This run uses the IHP SG13G2 PDK with a modified .lib file. The gates' delay, capacitance and power values were changed, so the results differ from those of the original IHP SG13G2. The other PDK files (.lef, .gds, wire RC) are unchanged.

<file path="src/rtl/rx_link_pkg.sv">
// -----------------------------------------------------------------------------
// rx_link_pkg
// Shared definitions for the battleship serial link receive path.
//   - link_state_e    : sequencer states of rx_link_controller
//   - LINK_DATA_WIDTH : packet width produced by the Receiver (Dout)
//   - LINK_BIT_TIME   : clock cycles per serial bit at 27 MHz
//   - TIMER_WIDTH     : width of the reset/backoff down-counter
// -----------------------------------------------------------------------------
package rx_link_pkg;

  localparam int unsigned LINK_DATA_WIDTH = 30;
  localparam int unsigned LINK_BIT_TIME   = 27;
  localparam int unsigned TIMER_WIDTH     = 8;

  typedef enum logic [2:0] {
    IDLE     = 3'd0,
    RESET_RX = 3'd1,
    LISTEN   = 3'd2,
    BACKOFF  = 3'd3,
    HOLD     = 3'd4,
    ERROR    = 3'd5
  } link_state_e;

  // A request is in flight in every state except IDLE and ERROR.
  function automatic logic state_is_busy(input link_state_e s);
    return (s != IDLE) && (s != ERROR);
  endfunction

endpackage

</file>
<file path="src/rtl/rx_link_timer.sv">
// -----------------------------------------------------------------------------
// rx_link_timer
// Loadable down-counter with a done flag. Loading value N-1 on state entry
// makes done_o rise after the state has been occupied for exactly N cycles.
// Ports:
//   clk_i      : clock
//   rst_i      : synchronous active-high reset (count cleared)
//   load_i     : load load_val_i this cycle
//   load_val_i : reload value
//   done_o     : count has reached zero
// -----------------------------------------------------------------------------
module rx_link_timer #(
  parameter int unsigned WIDTH = 8
) (
  input  logic             clk_i,
  input  logic             rst_i,
  input  logic             load_i,
  input  logic [WIDTH-1:0] load_val_i,
  output logic             done_o
);

  localparam logic [WIDTH-1:0] ZERO_C = {WIDTH{1'b0}};
  localparam logic [WIDTH-1:0] ONE_C  = WIDTH'(1);

  logic [WIDTH-1:0] count_q;
  logic [WIDTH-1:0] count_d;

  // Next count: reload wins, otherwise count down and park at zero.
  always_comb begin
    count_d = count_q;
    if (load_i) begin
      count_d = load_val_i;
    end else if (count_q != ZERO_C) begin
      count_d = count_q - ONE_C;
    end else begin
      count_d = ZERO_C;
    end
  end

  // Count register.
  always_ff @(posedge clk_i) begin
    if (rst_i) begin
      count_q <= ZERO_C;
    end else begin
      count_q <= count_d;
    end
  end

  assign done_o = (count_q == ZERO_C);

endmodule

</file>
<file path="src/rtl/rx_link_controller.sv">
// -----------------------------------------------------------------------------
// rx_link_controller
// Sequencer for the serial Receiver. Holds the Receiver in reset while idle,
// arms it on Start, captures a completed packet and offers it to game logic
// over Pkt_valid/Pkt_ack. Receiver timeouts are retried after a backoff; the
// attempt after MAX_RETRIES retries is the last, after which Link_error is
// raised and held until Reset.
//
// Optional feature macro: RX_PARITY_CHECK_EN
//   When defined, the MSB of each received packet is checked as even parity
//   over the remaining bits; a mismatch is handled like a Receiver timeout and
//   pulses Parity_err for one cycle.
//
// Ports:
//   Clock, Reset           : clock, synchronous active-high reset
//   Start                  : request one packet (IDLE only)
//   Abort                  : cancel attempt (RESET_RX, LISTEN, BACKOFF)
//   Rec_Reset, Rec_en      : Receiver reset / enable
//   Rec_Dout, Rec_Timeout,
//   Rec_OutValid           : Receiver data, timeout strobe, packet strobe
//   Pkt_data, Pkt_valid,
//   Pkt_ack                : packet handshake to game logic
//   Busy                   : request in flight (not IDLE/ERROR)
//   Link_error             : sticky failure flag
//   Retry_count            : timeouts in the current request (saturating)
//   Parity_err             : (RX_PARITY_CHECK_EN only) parity mismatch pulse
// All outputs are registered.
// -----------------------------------------------------------------------------
module rx_link_controller
  import rx_link_pkg::*;
#(
  parameter int unsigned DATA_WIDTH     = LINK_DATA_WIDTH,
  parameter int unsigned RST_CYCLES     = 20,
  parameter int unsigned BACKOFF_CYCLES = 4 * LINK_BIT_TIME,
  parameter int unsigned MAX_RETRIES    = 3
) (
  input  logic                  Clock,
  input  logic                  Reset,
  input  logic                  Start,
  input  logic                  Abort,
  output logic                  Rec_Reset,
  output logic                  Rec_en,
  input  logic [DATA_WIDTH-1:0] Rec_Dout,
  input  logic                  Rec_Timeout,
  input  logic                  Rec_OutValid,
  output logic [DATA_WIDTH-1:0] Pkt_data,
  output logic                  Pkt_valid,
  input  logic                  Pkt_ack,
  output logic                  Busy,
  output logic                  Link_error,
  output logic [1:0]            Retry_count
`ifdef RX_PARITY_CHECK_EN
  ,
  output logic                  Parity_err
`endif
);

  // Timer loads N-1 so that done rises on the N-th cycle in the state.
  localparam logic [TIMER_WIDTH-1:0] RST_LOAD_C     = TIMER_WIDTH'(RST_CYCLES - 1);
  localparam logic [TIMER_WIDTH-1:0] BACKOFF_LOAD_C = TIMER_WIDTH'(BACKOFF_CYCLES - 1);
  localparam logic [1:0]             MAX_RETRY_C    = 2'(MAX_RETRIES);
  localparam logic [DATA_WIDTH-1:0]  DATA_ZERO_C    = {DATA_WIDTH{1'b0}};

  link_state_e state_q;
  link_state_e state_d;

  logic                   timer_load_s;
  logic [TIMER_WIDTH-1:0] timer_val_s;
  logic                   timer_done_s;
  logic                   pkt_bad_s;

  logic [1:0]            retry_q;
  logic [1:0]            retry_d;
  logic [DATA_WIDTH-1:0] pkt_data_q;
  logic [DATA_WIDTH-1:0] pkt_data_d;
  logic                  rec_reset_q;
  logic                  rec_reset_d;
  logic                  rec_en_q;
  logic                  rec_en_d;
  logic                  pkt_valid_q;
  logic                  pkt_valid_d;
  logic                  busy_q;
  logic                  busy_d;
  logic                  link_error_q;
  logic                  link_error_d;

`ifdef RX_PARITY_CHECK_EN
  logic parity_err_q;
  logic parity_err_d;

  // MSB is even parity over the rest, so a good packet XORs to zero overall.
  function automatic logic parity_mismatch(input logic [DATA_WIDTH-1:0] d);
    return ^d;
  endfunction

  assign pkt_bad_s    = Rec_OutValid && parity_mismatch(Rec_Dout);
  assign parity_err_d = (state_q == LISTEN) && !Abort && pkt_bad_s;
`else
  assign pkt_bad_s = 1'b0;
`endif

  rx_link_timer #(
    .WIDTH (TIMER_WIDTH)
  ) u_timer (
    .clk_i      (Clock),
    .rst_i      (Reset),
    .load_i     (timer_load_s),
    .load_val_i (timer_val_s),
    .done_o     (timer_done_s)
  );

  // Next-state, retry counter and packet capture.
  always_comb begin
    state_d    = state_q;
    retry_d    = retry_q;
    pkt_data_d = pkt_data_q;
    case (state_q)
      IDLE: begin
        retry_d = 2'd0;
        if (Start) begin
          state_d = RESET_RX;
        end else begin
          state_d = IDLE;
        end
      end
      RESET_RX: begin
        if (Abort) begin
          state_d = IDLE;
          retry_d = 2'd0;
        end else if (timer_done_s) begin
          state_d = LISTEN;
        end else begin
          state_d = RESET_RX;
        end
      end
      LISTEN: begin
        if (Abort) begin
          state_d = IDLE;
          retry_d = 2'd0;
        end else if (Rec_OutValid && !pkt_bad_s) begin
          // A good packet wins over a simultaneous timeout.
          state_d    = HOLD;
          pkt_data_d = Rec_Dout;
        end else if (Rec_Timeout || pkt_bad_s) begin
          if (retry_q < MAX_RETRY_C) begin
            state_d = BACKOFF;
            retry_d = retry_q + 2'd1;
          end else begin
            state_d = ERROR;
          end
        end else begin
          state_d = LISTEN;
        end
      end
      BACKOFF: begin
        if (Abort) begin
          state_d = IDLE;
          retry_d = 2'd0;
        end else if (timer_done_s) begin
          state_d = RESET_RX;
        end else begin
          state_d = BACKOFF;
        end
      end
      HOLD: begin
        if (Pkt_ack) begin
          state_d = IDLE;
          retry_d = 2'd0;
        end else begin
          state_d = HOLD;
        end
      end
      ERROR: begin
        state_d = ERROR;
      end
      default: begin
        state_d = IDLE;
        retry_d = 2'd0;
      end
    endcase
  end

  // Reload the timer on every entry into a timed state.
  always_comb begin
    timer_load_s = 1'b0;
    timer_val_s  = RST_LOAD_C;
    if ((state_d != state_q) && (state_d == RESET_RX)) begin
      timer_load_s = 1'b1;
      timer_val_s  = RST_LOAD_C;
    end else if ((state_d != state_q) && (state_d == BACKOFF)) begin
      timer_load_s = 1'b1;
      timer_val_s  = BACKOFF_LOAD_C;
    end else begin
      timer_load_s = 1'b0;
      timer_val_s  = RST_LOAD_C;
    end
  end

  // Outputs are decoded from the next state so the registers track state_q.
  always_comb begin
    rec_reset_d  = 1'b1;
    rec_en_d     = 1'b0;
    pkt_valid_d  = 1'b0;
    link_error_d = 1'b0;
    busy_d       = state_is_busy(state_d);
    case (state_d)
      LISTEN: begin
        rec_reset_d = 1'b0;
        rec_en_d    = 1'b1;
      end
      HOLD: begin
        // Receiver out of reset but disabled keeps its Dout frozen.
        rec_reset_d = 1'b0;
        pkt_valid_d = 1'b1;
      end
      ERROR: begin
        link_error_d = 1'b1;
      end
      default: begin
        rec_reset_d = 1'b1;
      end
    endcase
  end

  // State and output registers.
  always_ff @(posedge Clock) begin
    if (Reset) begin
      state_q      <= IDLE;
      retry_q      <= 2'd0;
      pkt_data_q   <= DATA_ZERO_C;
      rec_reset_q  <= 1'b1;
      rec_en_q     <= 1'b0;
      pkt_valid_q  <= 1'b0;
      busy_q       <= 1'b0;
      link_error_q <= 1'b0;
    end else begin
      state_q      <= state_d;
      retry_q      <= retry_d;
      pkt_data_q   <= pkt_data_d;
      rec_reset_q  <= rec_reset_d;
      rec_en_q     <= rec_en_d;
      pkt_valid_q  <= pkt_valid_d;
      busy_q       <= busy_d;
      link_error_q <= link_error_d;
    end
  end

`ifdef RX_PARITY_CHECK_EN
  // Parity error pulse register.
  always_ff @(posedge Clock) begin
    if (Reset) begin
      parity_err_q <= 1'b0;
    end else begin
      parity_err_q <= parity_err_d;
    end
  end

  assign Parity_err = parity_err_q;
`endif

  assign Rec_Reset   = rec_reset_q;
  assign Rec_en      = rec_en_q;
  assign Pkt_data    = pkt_data_q;
  assign Pkt_valid   = pkt_valid_q;
  assign Busy        = busy_q;
  assign Link_error  = link_error_q;
  assign Retry_count = retry_q;

endmodule

</file>
<file path="config.mk">
export PLATFORM = ihp-sg13g2
export DESIGN_NAME = rx_link_controller
export DESIGN_NICKNAME = d
export VERILOG_FILES = /design/src/rtl/rx_link_pkg.sv /design/src/rtl/rx_link_timer.sv /design/src/rtl/rx_link_controller.sv
export SDC_FILE = /design/constraint.sdc
export NUM_CORES = 1
export LEC_CHECK = 0
export BUFFER_PORTS_ARGS = -buffer_cell sg13g2_buf_4
export CAP_MARGIN = 20
export CORE_MARGIN = 20
export CORE_UTILIZATION = 47
export CTS_CLUSTER_DIAMETER = 100
export CTS_CLUSTER_SIZE = 4
export DETAILED_ROUTE_END_ITERATION = 8
export LIB_FILES = /design/modified/sg13g2_stdcell_typ_1p20V_25C.lib
export PLACE_DENSITY_LB_ADDON = 0.15
export SYNTH_ARGS = -nofsm -noshare
export SYNTH_HDL_FRONTEND = slang
export SYNTH_SLANG_ARGS = --single-unit
</file>
<file path="constraint.sdc">
create_clock -name Clock -period 1.9 [get_ports Clock]
set_input_delay 0.19 -clock Clock [delete_from_list [all_inputs] [get_ports Clock]]
set_output_delay 0.19 -clock Clock [all_outputs]
set_load 0.05 [all_outputs]
</file>
<file path="ihp-sg13g2_excerpts/config.mk">
# Some lines of ihp-sg13g2/config.mk
# A value set with ?= is a default, which the design's own settings replace.
export DONT_USE_CELLS += \
sg13g2_lgcp_1 \
sg13g2_sighold \
sg13g2_slgcp_1 \
sg13g2_dfrbp_2
export IO_PLACER_V ?= Metal2
export IO_PLACER_H ?= Metal3
export CORE_MARGIN ?= 17.5
export PLACE_DENSITY ?= 0.65
export MIN_ROUTING_LAYER    ?= Metal2
export MAX_ROUTING_LAYER    ?= Metal5
</file>
<file path="ihp-sg13g2_excerpts/tech.lef">
# Some lines of ihp-sg13g2/lef/sg13g2_tech.lef
LAYER Metal1
  TYPE ROUTING ;
  DIRECTION HORIZONTAL ;
  PITCH 0.42 ;
  WIDTH 0.16 ;
END Metal1
LAYER Metal2
  TYPE ROUTING ;
  DIRECTION VERTICAL ;
  PITCH 0.48 ;
  WIDTH 0.20 ;
END Metal2
LAYER Metal3
  TYPE ROUTING ;
  DIRECTION HORIZONTAL ;
  PITCH 0.42 ;
  WIDTH 0.20 ;
END Metal3
LAYER Metal4
  TYPE ROUTING ;
  DIRECTION VERTICAL ;
  PITCH 0.48 ;
  WIDTH 0.20 ;
END Metal4
LAYER Metal5
  TYPE ROUTING ;
  DIRECTION HORIZONTAL ;
  PITCH 0.42 ;
  WIDTH 0.20 ;
END Metal5
# Some lines of ihp-sg13g2/lef/sg13g2_stdcell.lef
SITE CoreSite
  CLASS CORE ;
  SIZE 0.48 BY 3.78 ;
END CoreSite
</file>
<file path="ihp-sg13g2_excerpts/setRC.tcl">
# Some lines of ihp-sg13g2/setRC.tcl
# kohm/um and pF/um, for estimates until the routed wires are extracted.
set_layer_rc -layer Metal2 -resistance 2.53519E-03 -capacitance 1.69121E-04
set_layer_rc -layer Metal3 -resistance 1.54329E-03 -capacitance 1.82832E-04
set_layer_rc -layer Metal4 -resistance 6.31424E-04 -capacitance 1.66454E-04
set_layer_rc -layer Metal5 -resistance 6.84051E-04 -capacitance 8.57431E-05
set_wire_rc -signal -resistance 2.07259E-03 -capacitance 1.73072E-04
set_wire_rc -clock -resistance 2.48603E-03 -capacitance 1.44812E-04
</file>
<file path="ihp-sg13g2_excerpts/modified/cells.lib">
/* Modified .lib (not the original IHP SG13G2 values) */
/* Excerpt of the modified library that the flow read. Cells: for some kinds of gate, the type with
   the most total area after synthesis (run 1). Some cells of the worst setup path after synthesis
   (run 1) are included. Some of that path's arcs have their delay table, with only the index points
   near the path's slews and loads. Where several tables fit an arc's edges, the slowest sets its
   delay; tables that set no delay on this path are left out. The other tables are samples, cut to
   their first index points. Everything else is left out. */
/* /design/modified/sg13g2_stdcell_typ_1p20V_25C.lib (modified) */
library (sg13g2_stdcell_typ_1p20V_25C) {
  delay_model : table_lookup;
  capacitive_load_unit (1,pf);
  leakage_power_unit : "1pW";
  time_unit : "1ns";
  voltage_unit : "1V";
  input_threshold_pct_fall : 50;
  input_threshold_pct_rise : 50;
  nom_voltage : 1.2;
  output_threshold_pct_fall : 50;
  output_threshold_pct_rise : 50;
  slew_lower_threshold_pct_fall : 20;
  slew_lower_threshold_pct_rise : 20;
  slew_upper_threshold_pct_fall : 80;
  slew_upper_threshold_pct_rise : 80;
  power_lut_template (POWER_7x7ds1) {
    variable_1 : input_transition_time;
    variable_2 : total_output_net_capacitance;
  }
  lu_table_template (TIMING_DELAY_7x7ds1) {
    variable_1 : input_net_transition;
    variable_2 : total_output_net_capacitance;
  }
  power_lut_template (passive_POWER_7x1ds1) {
    variable_1 : input_transition_time;
  }
  cell (sg13g2_a21oi_1) {
    area : 9.072;
    cell_leakage_power : 164.847;
    pin (Y) {
      direction : "output";
      function : "!((A1*A2)+B1)";
      max_capacitance : 0.3;
      timing () {
        related_pin : "A1";
        timing_sense : negative_unate;
        timing_type : combinational;
        cell_fall (TIMING_DELAY_7x7ds1) {
          index_1 ("0.0966, 0.174, 0.3294");
          index_2 ("0.001, 0.0234");
          values ( \
            "0.0789275, 0.20273", \
            "0.0998962, 0.245221", \
            "0.128944, 0.312515" \
          );
        }
      }
      internal_power () {
        related_pin : "B1";
        rise_power (POWER_7x7ds1) {
          index_1 ("0.0186, 0.0966, 0.174");
          index_2 ("0.001, 0.0234, 0.039");
          values ( \
            "0.00337331, 0.00404636, 0.00398427", \
            "0.0032839, 0.00367202, 0.00374426", \
            "0.00351554, 0.00355687, 0.00364637" \
          );
        }
      }
    }
    pin (A1) {
      direction : "input";
      capacitance : 0.00403865;
    }
    pin (A2) {
      direction : "input";
      capacitance : 0.00408632;
    }
    pin (B1) {
      direction : "input";
      capacitance : 0.00385691;
    }
  }
  cell (sg13g2_a221oi_1) {
    area : 14.5152;
    pin (Y) {
      direction : "output";
      function : "!((A1*A2)+(B1*B2)+C1)";
      max_capacitance : 0.3;
      timing () {
        related_pin : "A1";
        timing_sense : negative_unate;
        timing_type : combinational;
        when : "(A2 * B1 * !B2 * !C1)";
        cell_rise (TIMING_DELAY_7x7ds1) {
          index_1 ("0.0966, 0.174");
          index_2 ("0.0234, 0.039");
          values ( \
            "0.38847, 0.54707", \
            "0.414866, 0.573803" \
          );
        }
      }
    }
    pin (A1) {
      direction : "input";
      capacitance : 0.00397518;
    }
    pin (A2) {
      direction : "input";
      capacitance : 0.00402331;
    }
    pin (B1) {
      direction : "input";
      capacitance : 0.00391887;
    }
    pin (B2) {
      direction : "input";
      capacitance : 0.00404759;
    }
    pin (C1) {
      direction : "input";
      capacitance : 0.00382691;
    }
  }
  cell (sg13g2_and2_1) {
    area : 9.072;
    cell_leakage_power : 144.491;
    pin (X) {
      direction : "output";
      function : "(A*B)";
      max_capacitance : 0.3;
      timing () {
        related_pin : "A";
        timing_sense : positive_unate;
        timing_type : combinational;
        cell_rise (TIMING_DELAY_7x7ds1) {
          index_1 ("0.0186, 0.0966");
          index_2 ("0.001, 0.0234");
          values ( \
            "0.0755791, 0.153993", \
            "0.112275, 0.191799" \
          );
        }
      }
    }
    pin (A) {
      direction : "input";
      capacitance : 0.00310192;
    }
    pin (B) {
      direction : "input";
      capacitance : 0.00309407;
    }
  }
  cell (sg13g2_buf_1) {
    area : 7.2576;
    cell_leakage_power : 146.722;
    pin (X) {
      direction : "output";
      function : "A";
      max_capacitance : 0.3;
      timing () {
        related_pin : "A";
        timing_sense : positive_unate;
        timing_type : combinational;
        cell_rise (TIMING_DELAY_7x7ds1) {
          index_1 ("0.0186, 0.0966");
          index_2 ("0.001, 0.0234, 0.039");
          values ( \
            "0.0462218, 0.107243, 0.147769", \
            "0.0771661, 0.138782, 0.179374" \
          );
        }
      }
    }
    pin (A) {
      direction : "input";
      capacitance : 0.00298767;
    }
  }
  cell (sg13g2_dfrbpq_1) {
    area : 48.9888;
    cell_leakage_power : 811.72;
    pin (Q) {
      direction : "output";
      function : "IQ";
      max_capacitance : 0.3;
      timing () {
        related_pin : "CLK";
        timing_sense : non_unate;
        timing_type : rising_edge;
        cell_fall (TIMING_DELAY_7x7ds1) {
          index_1 ("0.0186, 0.0966");
          index_2 ("0.001, 0.0234, 0.039");
          values ( \
            "0.246856, 0.334589, 0.38997", \
            "0.30703, 0.394965, 0.450565" \
          );
        }
      }
    }
    pin (CLK) {
      direction : "input";
      capacitance : 0.00312974;
      internal_power () {
        rise_power (passive_POWER_7x1ds1) {
          index_1 ("0.0186, 0.0966, 0.174");
          values ( \
            "0.0160179, 0.0154577, 0.015496" \
          );
        }
      }
    }
    pin (D) {
      direction : "input";
      capacitance : 0.00160417;
    }
    pin (RESET_B) {
      direction : "input";
      capacitance : 0.00574793;
    }
    ff (IQ,IQN) {
      clear : "RESET_B'";
      clocked_on : "CLK";
      next_state : "D";
    }
  }
  cell (sg13g2_inv_1) {
    area : 5.4432;
    cell_leakage_power : 108.996;
    pin (Y) {
      direction : "output";
      function : "!(A)";
      max_capacitance : 0.3;
      timing () {
        related_pin : "A";
        timing_sense : negative_unate;
        timing_type : combinational;
        cell_rise (TIMING_DELAY_7x7ds1) {
          index_1 ("0.0186, 0.0966, 0.174");
          index_2 ("0.001, 0.0234, 0.039");
          values ( \
            "0.0224155, 0.0925376, 0.139669", \
            "0.0434184, 0.138843, 0.187853", \
            "0.0539106, 0.175523, 0.230248" \
          );
        }
      }
    }
    pin (A) {
      direction : "input";
      capacitance : 0.00395708;
    }
  }
  cell (sg13g2_mux2_1) {
    area : 18.144;
    cell_leakage_power : 248.802;
    pin (X) {
      direction : "output";
      function : "(!S*A0)+(S*A1)";
      max_capacitance : 0.3;
      timing () {
        related_pin : "A0";
        timing_sense : positive_unate;
        timing_type : combinational;
        cell_rise (TIMING_DELAY_7x7ds1) {
          index_1 ("0.0186, 0.0966, 0.174");
          index_2 ("0.001, 0.0234, 0.039");
          values ( \
            "0.068431, 0.1296, 0.168049", \
            "0.0991918, 0.160649, 0.199182", \
            "0.120124, 0.182355, 0.221012" \
          );
        }
      }
    }
    pin (A0) {
      direction : "input";
      capacitance : 0.00344788;
    }
    pin (A1) {
      direction : "input";
      capacitance : 0.00357692;
    }
    pin (S) {
      direction : "input";
      capacitance : 0.00626238;
    }
  }
  cell (sg13g2_nand2_1) {
    area : 7.2576;
    cell_leakage_power : 97.4947;
    pin (Y) {
      direction : "output";
      function : "!(A*B)";
      max_capacitance : 0.3;
      internal_power () {
        related_pin : "B";
        rise_power (POWER_7x7ds1) {
          index_1 ("0.0186, 0.0966, 0.174");
          index_2 ("0.001, 0.0234");
          values ( \
            "0.00364448, 0.00392014", \
            "0.00335947, 0.0036658", \
            "0.00357683, 0.00355059" \
          );
        }
      }
    }
    pin (A) {
      direction : "input";
      capacitance : 0.0032611;
    }
    pin (B) {
      direction : "input";
      capacitance : 0.00336528;
    }
  }
  cell (sg13g2_nand2_2) {
    area : 10.8864;
    pin (Y) {
      direction : "output";
      function : "!(A*B)";
      max_capacitance : 0.6;
      timing () {
        related_pin : "A";
        timing_sense : negative_unate;
        timing_type : combinational;
        cell_fall (TIMING_DELAY_7x7ds1) {
          index_1 ("0.174, 0.3294");
          index_2 ("0.001, 0.0468, 0.078");
          values ( \
            "0.0822248, 0.279946, 0.377098", \
            "0.103816, 0.356887, 0.470458" \
          );
        }
      }
    }
    pin (A) {
      direction : "input";
      capacitance : 0.00631853;
    }
    pin (B) {
      direction : "input";
      capacitance : 0.00645584;
    }
  }
  cell (sg13g2_nor2b_1) {
    area : 9.072;
    cell_leakage_power : 113.324;
    pin (Y) {
      direction : "output";
      function : "!(A+!B_N)";
      max_capacitance : 0.3;
    }
    pin (A) {
      direction : "input";
      capacitance : 0.0026896;
    }
    pin (B_N) {
      direction : "input";
      capacitance : 0.00208466;
    }
  }
  cell (sg13g2_nor4_2) {
    area : 21.7728;
    pin (Y) {
      direction : "output";
      function : "!(A+B+C+D)";
      max_capacitance : 0.6;
      timing () {
        related_pin : "A";
        timing_sense : negative_unate;
        timing_type : combinational;
        cell_rise (TIMING_DELAY_7x7ds1) {
          index_1 ("0.0186, 0.0966, 0.174");
          index_2 ("0.001, 0.0468");
          values ( \
            "0.0945234, 0.328197", \
            "0.116161, 0.350302", \
            "0.130317, 0.366906" \
          );
        }
      }
    }
    pin (A) {
      direction : "input";
      capacitance : 0.00529817;
    }
    pin (B) {
      direction : "input";
      capacitance : 0.00525979;
    }
    pin (C) {
      direction : "input";
      capacitance : 0.0052183;
    }
    pin (D) {
      direction : "input";
      capacitance : 0.00509125;
    }
  }
  cell (sg13g2_o21ai_1) {
    area : 9.072;
    cell_leakage_power : 125.374;
    pin (Y) {
      direction : "output";
      function : "!((A1+A2)*B1)";
      max_capacitance : 0.3;
      timing () {
        related_pin : "A1";
        timing_sense : negative_unate;
        timing_type : combinational;
        cell_rise (TIMING_DELAY_7x7ds1) {
          index_1 ("0.0186, 0.0966");
          index_2 ("0.001, 0.0234, 0.039");
          values ( \
            "0.0588205, 0.196792, 0.291266", \
            "0.0839065, 0.225308, 0.320031" \
          );
        }
      }
    }
    pin (A1) {
      direction : "input";
      capacitance : 0.00357384;
    }
    pin (A2) {
      direction : "input";
      capacitance : 0.00354104;
    }
    pin (B1) {
      direction : "input";
      capacitance : 0.00340221;
    }
  }
  cell (sg13g2_or4_1) {
    area : 14.5152;
    cell_leakage_power : 176.235;
    pin (X) {
      direction : "output";
      function : "(A+B+C+D)";
      max_capacitance : 0.3;
      timing () {
        related_pin : "C";
        timing_sense : positive_unate;
        timing_type : combinational;
        cell_rise (TIMING_DELAY_7x7ds1) {
          index_1 ("0.3294, 0.6408");
          index_2 ("0.001, 0.0234");
          values ( \
            "0.248301, 0.355451", \
            "0.325114, 0.443563" \
          );
        }
      }
    }
    pin (A) {
      direction : "input";
      capacitance : 0.00258785;
    }
    pin (B) {
      direction : "input";
      capacitance : 0.00249715;
    }
    pin (C) {
      direction : "input";
      capacitance : 0.00246439;
    }
    pin (D) {
      direction : "input";
      capacitance : 0.00238229;
    }
  }
  cell (sg13g2_tiehi) {
    area : 7.2576;
    cell_leakage_power : 107.422;
    pin (L_HI) {
      direction : "output";
      function : "1";
    }
  }
  cell (sg13g2_xnor2_1) {
    area : 14.5152;
    cell_leakage_power : 344.738;
    pin (Y) {
      direction : "output";
      function : "!(A^B)";
      max_capacitance : 0.3;
      timing () {
        related_pin : "A";
        timing_sense : non_unate;
        timing_type : combinational;
        cell_rise (TIMING_DELAY_7x7ds1) {
          index_1 ("0.0186, 0.0966, 0.174");
          index_2 ("0.001, 0.0234, 0.039");
          values ( \
            "0.0609236, 0.208785, 0.309509", \
            "0.0917703, 0.244813, 0.345944", \
            "0.110933, 0.275931, 0.377936" \
          );
        }
      }
    }
    pin (A) {
      direction : "input";
      capacitance : 0.0059591;
    }
    pin (B) {
      direction : "input";
      capacitance : 0.00539361;
    }
  }
}
</file>
Results with the modified .lib:
[Cells and area after synthesis (run 1), for the excerpt's cell types]
Instances and area
  dfrbpq_1: number 48, area 2351.5 um2
  nand2_1: number 63, area 457.2 um2
  a21oi_1: number 40, area 362.9 um2
  o21ai_1: number 14, area 127.0 um2
  buf_1: number 11, area 79.8 um2
  nor2b_1: number 7, area 63.5 um2
  and2_1: number 6, area 54.4 um2
  nor4_2: number 2, area 43.5 um2
  or4_1: number 3, area 43.5 um2
  a221oi_1: number 2, area 29.0 um2
  xnor2_1: number 2, area 29.0 um2
  mux2_1: number 1, area 18.1 um2
  inv_1: number 3, area 16.3 um2
  nand2_2: number 1, area 10.9 um2
  tiehi: number 1, area 7.3 um2
  types not in the excerpt (12): number 35, area 359.3 um2
  all cells: number 239, area 4053.4 um2

[Worst setup path after synthesis (run 1), arc by arc]
Ideal clock, no wire load.
Launch
  path type: reg2reg
  clock arrival at the launching flip-flop: 0.0000 ns
Arc by arc
  dfrbpq_1: timing arc CLK to Q, edges rise to fall, slew at the input 0.0000 ns, output load 0.0240 pF, arc delay 0.3224 ns
  nor4_2: timing arc A to Y, edges fall to rise, slew at the input 0.1288 ns, output load 0.0172 pF, arc delay 0.2052 ns
  nand2_2: timing arc A to Y, edges rise to fall, slew at the input 0.1757 ns, output load 0.0262 pF, arc delay 0.1918 ns
  a221oi_1: timing arc A1 to Y, edges fall to rise, slew at the input 0.1523 ns, output load 0.0279 pF, arc delay 0.4530 ns
  or4_1: timing arc C to X, edges rise to rise, slew at the input 0.4718 ns, output load 0.0120 pF, arc delay 0.3386 ns
  a21oi_1: timing arc A1 to Y, edges rise to fall, slew at the input 0.1032 ns, output load 0.0016 pF, arc delay 0.0842 ns
At the end point
  arrival: 1.5951 ns
  data required time: 1.6905 ns
  path slack: 0.0954 ns

Results with the modified .lib:
==> metrics.txt, run 1 <==
status=finished clean; XOR/XNOR Fraction of Synth Area=less than 1%; Setup CP Type=reg -> reg; fin util=70.3%; compound-cell area share of the yosys netlist=14.1%; placed cells=370; Clock Sinks=between 40 and 50; normalized max-slew margin=83.3%; WL per Instance=~22 µm; wire length on Metal2=4720 µm; max-cap viol count=0; multi-input combinational cell area=roughly 1600 µm²; # Taps=0; Finished Cell Area=between 5000 and 6000 µm²; synthesized area=4050 µm²; mux contribution to synthesized area=0.448%; RSZ-0062 raised after global routing=false; Tot GR Track Use=6.60%; Initial Util=50.3%; synth-to-layout area growth=39.7%; vias in the first global route=~2.0k; PortBufs=73; Via Count=1931; Yosys warning total=1; share of layout cells above drive strength 1=a little under a quarter; crit path max fanout=6; I/O pins=74; DRT antenna net count=0; fin cells=between 300 and 400; Filler Cells Inserted=399; Startpoint Class=flop; Final Cycle Share=90.4%; max-fanout violation count=0; Hold Slack=0.146 ns; CTS tree=done; CTS HTree Levels=3; Post-DP Area=~5500 µm²; CTS buffer count=9; Core Area=8050 µm²; Synth Flop Type=dfrbpq_1; clk root buf=buf_4; Worst VDD drop=0.00569 V; initial drt markers=about 130; Setup Buffers After CTS=0; diode count=0; Clock Skew=0.00395 ns; Setup TNS=0 ns; pin count of the biggest net entering global routing=9; post-synthesis sequential area ratio=58.0%; Die Y=133 µm; WL Metal4=109 µm; most frequent cells in the layout=buf_4 (82), nand2_1 (63), dfrbpq_1 (48), tiehi (48), a21oi_1 (40); Clock Tree Buf Depth=2; Cell Rows=23; hold_buf cts=0; Clk pin slew, worst setup/hold paths=0.04 ns; Simple-Gate Fraction of Synth Area=between 20% and 30%; routability cong.=about 0.52; # resized after CTS=0; Pleak=301 nW; Final Hold Viols=0; fmax=582 MHz; largest family of logic cells by synthesized area=simple AND/OR/NAND/NOR gates; number of setup violations in the final report=0; Req. time, crit path=about 1.9 ns; initial antenna violation count=0; routed vias/inst=5.09; worst slew pin tran=0.420 ns; arrival time at the worst endpoint=1.72 ns; grt ovf=0; Power Density=527 nW/µm²; die area=~18000 µm²; final wirelength=roughly 8300 µm; DRC viols=0; first-pass GRT wire length=12900 µm; distinct cell type count of the synthesized netlist=27; DP HPWL=just under 7000 µm; crit path capture type=flop; TritonRoute pass-1 iters=4; #FFs+latches synth=48; Period minus WS final=1.72 ns; Final #Nets=418; Clk Latency, worst-skew pair=0.22 ns; commonest non-fill, non-tap cell in the layout=buf_4; Hold Crit Class=in -> reg; Synth Area per Inst=around 17 µm²; Die X=133 µm; synthesized netlist cell count=239; Metal3 routed WL=3430 µm; Final Max Slew Viols=0; register area=2350 µm²
==> cell usage after synthesis, drive strengths merged (3+ instances only) <==
master | number | area, µm²
dfrbpq | 48 | 2350
and2 | 6 | 54.4
a21o | 4 | 50.8
o21ai | 14 | 127
nor2b | 7 | 63.5
nand2 | 64 | 468
a21oi | 40 | 363
nand2b | 8 | 72.6
nor4 | 6 | 87.1
nand3b | 3 | 38.1
buf | 11 | 79.8
or4 | 4 | 59.9
nor2 | 6 | 43.5
inv | 3 | 16.3
==> kinds of logic (layout without fill, tap and decap cells) <==
group | count (synthesis) | count (layout)
flops | 48 | 48
simple gates | 113 | 113
xor+xnor | 2 | 2
buf+inv | 14 | 107
compound gates | 60 | 60
other cells | 1 | 48
mux | 1 | 1
==> registers in the layout, summed over array words and instances, names as in the netlist <==
| register | flops |
|---|---|
| Rec_Reset | 1 |
| Retry_count | 2 |
| state_q | 3 |
| Link_error | 1 |
| u_timer.count_q | 8 |
| Pkt_data | 30 |
| Busy | 1 |
| Rec_en | 1 |
| Pkt_valid | 1 |
==> per-layer routing <==
layer,share of wire (%),vias to the layer above,GRT usage (%)
Metal1,-,1086,-
Metal2,57,819,17.6
Metal3,42,26,9.81
Metal4,1.3,0,0
Metal5,0,-,0
==> per-stage QoR <==
stage	total power, mW	setup slack [ns]
floorplan	2.40	0.0954
global route	3.06	0.0701
detailed placement	2.54	0.196
CTS	3.00	0.167
global placement	2.52	0.280
finish	2.99	0.183
==> power by group <==
part           switching, mW  internal (mW)  total, mW
registers             0.0387           2.07       2.11
clock network          0.220          0.251      0.471
logic                  0.182          0.220      0.402
==> worst max-delay path, stage by stage, from the launching register on <==
cell and delay [ns]:
dfrbpq_1 0.38, nor4_2 0.23, nand2_2 0.12, buf_1 0.14, a21o_1 0.15, or4_1 0.37
a21oi_1 0.11
==> area by class of cell <==
| class | instances | share of cell area [%] |
|---|---|---|
| sequential | 48 | 41.5 |
| multi-input combinational | 176 | 28.2 |
| timing repair buffer | 95 | 21.5 |
| tie | 48 | 6.15 |
| clock buffer | 9 | 2.31 |
| inverter | 3 | 0.288 |
==> final timing paths <==
check             slack (ns)                  to  cells past startpoint               start
setup / recovery        0.18  u_timer.count_q[0]                      6  u_timer.count_q[0]
hold / removal          0.15  u_timer.count_q[4]                      2               Reset
setup reg to reg        0.18  u_timer.count_q[0]                      6  u_timer.count_q[0]
hold reg to reg         0.47  u_timer.count_q[7]                      2  u_timer.count_q[7]
Power figures use the tool's default switching activity.
==> inputs of run 2 (changes only) <==
- RECOVER_POWER: default -> 50
Results with the modified .lib:
==> metrics.txt, run 2 (same netlist as run 1, synthesis figures left out) <==
status=finished clean; # resized after CTS=0 (unchanged); grt ovf=0 (unchanged); synth-to-layout area growth=33.0%; Clock Tree Buf Depth=2 (unchanged); Clock Sinks=48 (unchanged); Clk Latency, worst-skew pair=0.22 ns (about the same); normalized max-slew margin=82.6% (-0.68 points); Final Max Slew Viols=0 (unchanged); Period minus WS final=1.75 ns (+0.0297 ns); Tot GR Track Use=6.60% (unchanged); pin count of the biggest net entering global routing=9 (unchanged); Die Y=133 µm (unchanged); Cell Rows=23 (unchanged); arrival time at the worst endpoint=1.76 ns (+0.04 ns); fin util=67.0% (-3.4 points); most frequent cells in the layout=nand2_1 (64), buf_1 (59), dfrbpq_1 (48), tiehi (48), buf_4 (45); max-cap viol count=0 (unchanged); number of setup violations in the final report=0 (unchanged); Clock Skew=0.00387 ns (-0.0000866 ns); Filler Cells Inserted=418 (+4.8%); commonest non-fill, non-tap cell in the layout=nand2_1; clk root buf=buf_4; CTS HTree Levels=3 (unchanged); Startpoint Class=flop; TritonRoute pass-1 iters=4 (unchanged); Final Hold Viols=0 (unchanged); CTS buffer count=9 (unchanged); fmax=572 MHz (-1.7%); Power Density=551 nW/µm² (+4.6%); I/O pins=74 (unchanged); Initial Util=50.3% (unchanged); Core Area=8050 µm² (unchanged); RSZ-0062 raised after global routing=false; routability cong.=0.523 (unchanged); share of layout cells above drive strength 1=12.7% (-10 points); initial drt markers=124 (-2.4%); Design Power=2.97 mW (-0.41%); WL per Instance=21.9 µm (+0.39%); worst r2r src=u_timer.count_q[0]; Req. time, crit path=1.91 ns (about the same); Setup TNS=0 ns (unchanged); Pleak=320 nW (+6.3%); DRC viols=0 (unchanged); Hold Crit Class=in -> reg; Worst VDD drop=0.00585 V (+2.8%); worst slew pin tran=0.437 ns (+0.0171 ns); final wirelength=8290 µm (+0.39%); vias in the first global route=2044 (unchanged); die area=17700 µm² (unchanged); diode count=0 (unchanged); max-fanout violation count=0 (unchanged); crit path max fanout=6 (unchanged); Clk pin slew, worst setup/hold paths=0.04 ns (about the same); Final Cycle Share=91.9% (+1.6 points); DP HPWL=6810 µm (unchanged); # Taps=0 (unchanged); Final #Nets=418 (unchanged); Via Count=1934 (+0.16%); routed vias/inst=5.10 (+0.16%); Setup Buffers After CTS=0 (unchanged); DRT antenna net count=0 (unchanged); Setup CP Type=reg -> reg; crit path from=u_timer.count_q[0]; first-pass GRT wire length=12900 µm (unchanged); PortBufs=73 (unchanged); max FFs per register=30 (unchanged); crit path capture type=flop; worst hold start=Reset; CTS tree=done; hold_buf cts=0 (unchanged); Die X=133 µm (unchanged); initial antenna violation count=0 (unchanged)
run 2: cell type report:
cell class | instances | area [µm²] | share of cell area, %
flip-flops and latches | 48 | 2350 | 43.6
multi-input cells | 176 | 1590 | 29.6
repair buffers | 95 | 951 | 17.6
tie cells | 48 | 348 | 6.46
clock buffers | 9 | 131 | 2.42
inverters | 3 | 16.3 | 0.303
run 2: path summary, 6_finish.rpt:
path         cells after the start  slack (ns)                 end
min reg2reg                      2        0.47  u_timer.count_q[7]
max                              6        0.15  u_timer.count_q[5]
max reg2reg                      6        0.15  u_timer.count_q[5]
min                              2        0.15  u_timer.count_q[4]
run 2: power by group:
part | total (mW) | internal, mW | switching, mW
registers | 2.11 | 2.07 | 0.0378
clock network | 0.473 | 0.251 | 0.222
logic | 0.389 | 0.209 | 0.179
total | 2.97 | 2.53 | 0.439
run 2: per-layer routing:
metal	vias up	global-route usage, %	routed length [µm]
Metal5	-	0	0
Metal2	833	17.6	4730
Metal3	13	9.81	3500
Metal4	0	0	58
Metal1	1088	-	-
run 2: through the flow:
stage / hold slack, ns / area [µm²] / worst slack (ns) / std cells
global placement: 0.384 / 5530 / 0.280 / 370
global route: 0.140 / 5390 / 0.0452 / 379
floorplan: 0.349 / 4390 / 0.0954 / 286
detailed placement: 0.384 / 5530 / 0.196 / 370
finish: 0.146 / 5390 / 0.153 / 379
CTS: 0.140 / 5660 / 0.167 / 379
run 2: worst max-delay path, stage by stage, from the launching register on:
cell and delay, ns:
dfrbpq_1 0.38, nor4_2 0.21, nand2_1 0.15, buf_1 0.15, a21o_1 0.15, nor4_1 0.38, o21ai_1 0.12
==> inputs of run 3 (changes only) <==
- SYNTH_HIERARCHICAL: default -> 1
Results with the modified .lib:
==> metrics.txt, run 3 <==
final wirelength=8740 µm (+5.4%); Die Y=134 µm (+0.59%); initial antenna violation count=0 (unchanged); synth-to-layout area growth=37.6%; Final Hold Viols=0 (unchanged); crit path capture type=flop; most frequent cells in the layout=buf_1 (78), nand2_1 (65), tiehi (50); Synth Flop Type=dfrbpq_1; normalized max-slew margin=89.8% (+7.2 points); initial drt markers=157 (+27%); Yosys warning total=4 (+3); largest cells by area after synthesis=dfrbpq_1 (57%), nand2_1 (12%), a21oi_1 (7.7%); Clock Sinks=48 (unchanged); post-synthesis sequential area ratio=57.0% (-0.97 points); synthesized netlist cell count=254 (+6.3%); Synth Area per Inst=16.2 µm² (-4.3%); status=finished clean; worst r2r src=u_timer/count_q[2]; Power Density=558 nW/µm² (+1.2%); Worst path slowest cell=dfrbpq_2; vias in the first global route=2131 (+4.3%); Critical R2R Capture=u_timer/count_q[3]; Setup CP Type=reg -> reg; R2R Setup Slk=0.008 ns (-0.15 ns); Clk Latency, worst-skew pair=0.23 ns (about the same); synthesized area=4120 µm² (+1.7%); fmax=528 MHz (-7.7%); Final Max Slew Viols=0 (unchanged); CTS tree=done; routed vias/inst=5.10 (about the same); Cell Rows=24 (+4.3%); Pleak=337 nW (+5.3%); Startpoint Class=flop; most frequent cell after synthesis=nand2_1; WL per Instance=21.0 µm (-4.0%); Synth top area share=57.0% (-0.97 points); pin count of the biggest net entering global routing=9 (unchanged); commonest non-fill, non-tap cell in the layout=buf_1; DRT antenna net count=0 (unchanged); Core Area=8450 µm² (+4.9%); Via Count=2122 (+9.7%); die area=17900 µm² (+1.2%); grt ovf=0 (unchanged); clk root buf=buf_4; Worst path most repeated cell=o21ai_1; Final Cycle Share=99.6% (+7.7 points); PortBufs=73 (unchanged); Tot GR Track Use=6.83% (+0.24 points); arrival time at the worst endpoint=1.90 ns (+0.14 ns); Hold Crit Class=in -> reg; max-fanout violation count=0 (unchanged); Setup TNS=0 ns (unchanged); distinct cell type count of the synthesized netlist=28 (+3.7%); RSZ-0062 raised after global routing=true; Worst VDD drop=0.00509 V (-13%); Clock Tree Buf Depth=2 (unchanged); Die X=134 µm (+0.59%); worst hold start=Reset; # Taps=0 (unchanged); hold_buf cts=0 (unchanged); Req. time, crit path=1.91 ns (about the same); Clock Skew=0.0101 ns (+0.00628 ns); routability cong.=0.515 (-1.5%); max FFs per register=30 (unchanged); max-cap viol count=0 (unchanged); crit path max fanout=4 (-2); r2r worst-path depth=10 (+4); Post-synth top cells=nand2_1 (67), dfrbpq_1 (48), a21oi_1 (35), nor2_1 (15), o21ai_1 (13); Slowest Stage Delay on Critical Path=0.30 ns (-0.08 ns); #FFs+latches synth=48 (unchanged); Period minus WS final=1.89 ns (+0.145 ns); Finished Cell Area=5670 µm² (+5.2%); Post-DP Area=5650 µm² (+2.1%); share of layout cells above drive strength 1=15.4% (+2.7 points); worst slew pin tran=0.255 ns (-0.182 ns); first-pass GRT wire length=13400 µm (+4.1%); number of setup violations in the final report=0 (unchanged); diode count=0 (unchanged); CTS buffer count=9 (unchanged); Worst Hold Path EP=state_q[1]; DP HPWL=7030 µm (+3.3%); sequence of cells on the critical path=nor4_2, nand3_1, inv_1, o21ai_1, a221oi_1, or2_2, a21oi_2, nor2_2, nand2_2, o21ai_1; Final #Nets=448 (+7.2%); DRC viols=0 (unchanged); TritonRoute pass-1 iters=4 (unchanged); Hold Crit Depth=2 (unchanged); I/O pins=74 (unchanged); largest area contributor in the netlist=dfrbpq_1; Initial Util=48.8% (-1.5 points); Clk pin slew, worst setup/hold paths=0.05 ns (about the same); CTS HTree Levels=3 (unchanged)
[run 3: cells by family after synthesis]
| group | synth area share, % |
|---|---|
| flops | 57.0 |
| other cells | 0.528 |
| xor+xnor | 1.06 |
| buf+inv | 3.17 |
| mux | 0.440 |
| simple gates | 24.7 |
| compound gates | 13.1 |
[run 3: through the flow]
step                setup WS [ns]  power [mW]  std cells  hold WS, ns  utilization (%)
finish                    0.00769        3.17        416        0.130             67.2
global route               -0.110        3.25        416        0.116             67.2
CTS                      0.000406        3.11        407        0.129             69.0
detailed placement         0.0256        2.56        391        0.378             66.9
global placement            0.152        2.55        391        0.371             66.9
floorplan                  -0.242        2.42        303        0.264                -
[run 3: layout make-up]
type,instances,area [µm²]
tie,52,377
clock buffer,16,181
multi-input combinational,184,1640
fill,441,2770
sequential,48,2360
inverter,7,39.9
timing repair buffer,109,1070
[run 3: worst max path at each step]
stage          depth (start not counted)                  to  slack, ns               start
5_1_grt                               11  u_timer/count_q[1]      -0.11  u_timer/count_q[1]
6_report                              10  u_timer/count_q[3]      0.008  u_timer/count_q[2]
4_1_cts                               11  u_timer/count_q[1]     0.0004  u_timer/count_q[1]
2_1_floorplan                         10  u_timer/count_q[5]      -0.24  u_timer/count_q[1]
3_3_place_gp                          11  u_timer/count_q[1]       0.15  u_timer/count_q[1]
3_5_place_dp                          11  u_timer/count_q[1]       0.03  u_timer/count_q[1]
[run 3: report_power, final]
group          switching (mW)  internal [mW]  total, mW
clock network           0.253          0.311      0.565
logic                   0.209          0.273      0.482
registers              0.0306           2.09       2.12
[run 3: layer usage]
layer / global-route usage (%) / wire [µm] / vias to the layer above
Metal1: - / - / 1145
Metal2: 17.9 / 4660 / 940
Metal3: 10.4 / 3810 / 37
Metal5: 0 / 0 / -
Metal4: 0 / 268 / 0
[run 3: worst max-delay path, delay by kind of cell (launching register included)]
family	cells	cell delay, ns
simple gates	5	0.76
compound gates	4	0.48
flops	1	0.30
buf+inv	1	0.14
[run 3: what timing repair did]
| action | CTS | global route |
|---|---|---|
| resized for setup | 0 | 15 |
| setup buffers | 0 | 9 |
| endpoints found under the hold margin | 0 | 0 |
| endpoints found under the setup margin | 3 | 16 |
| pin swaps | 1 | 14 |
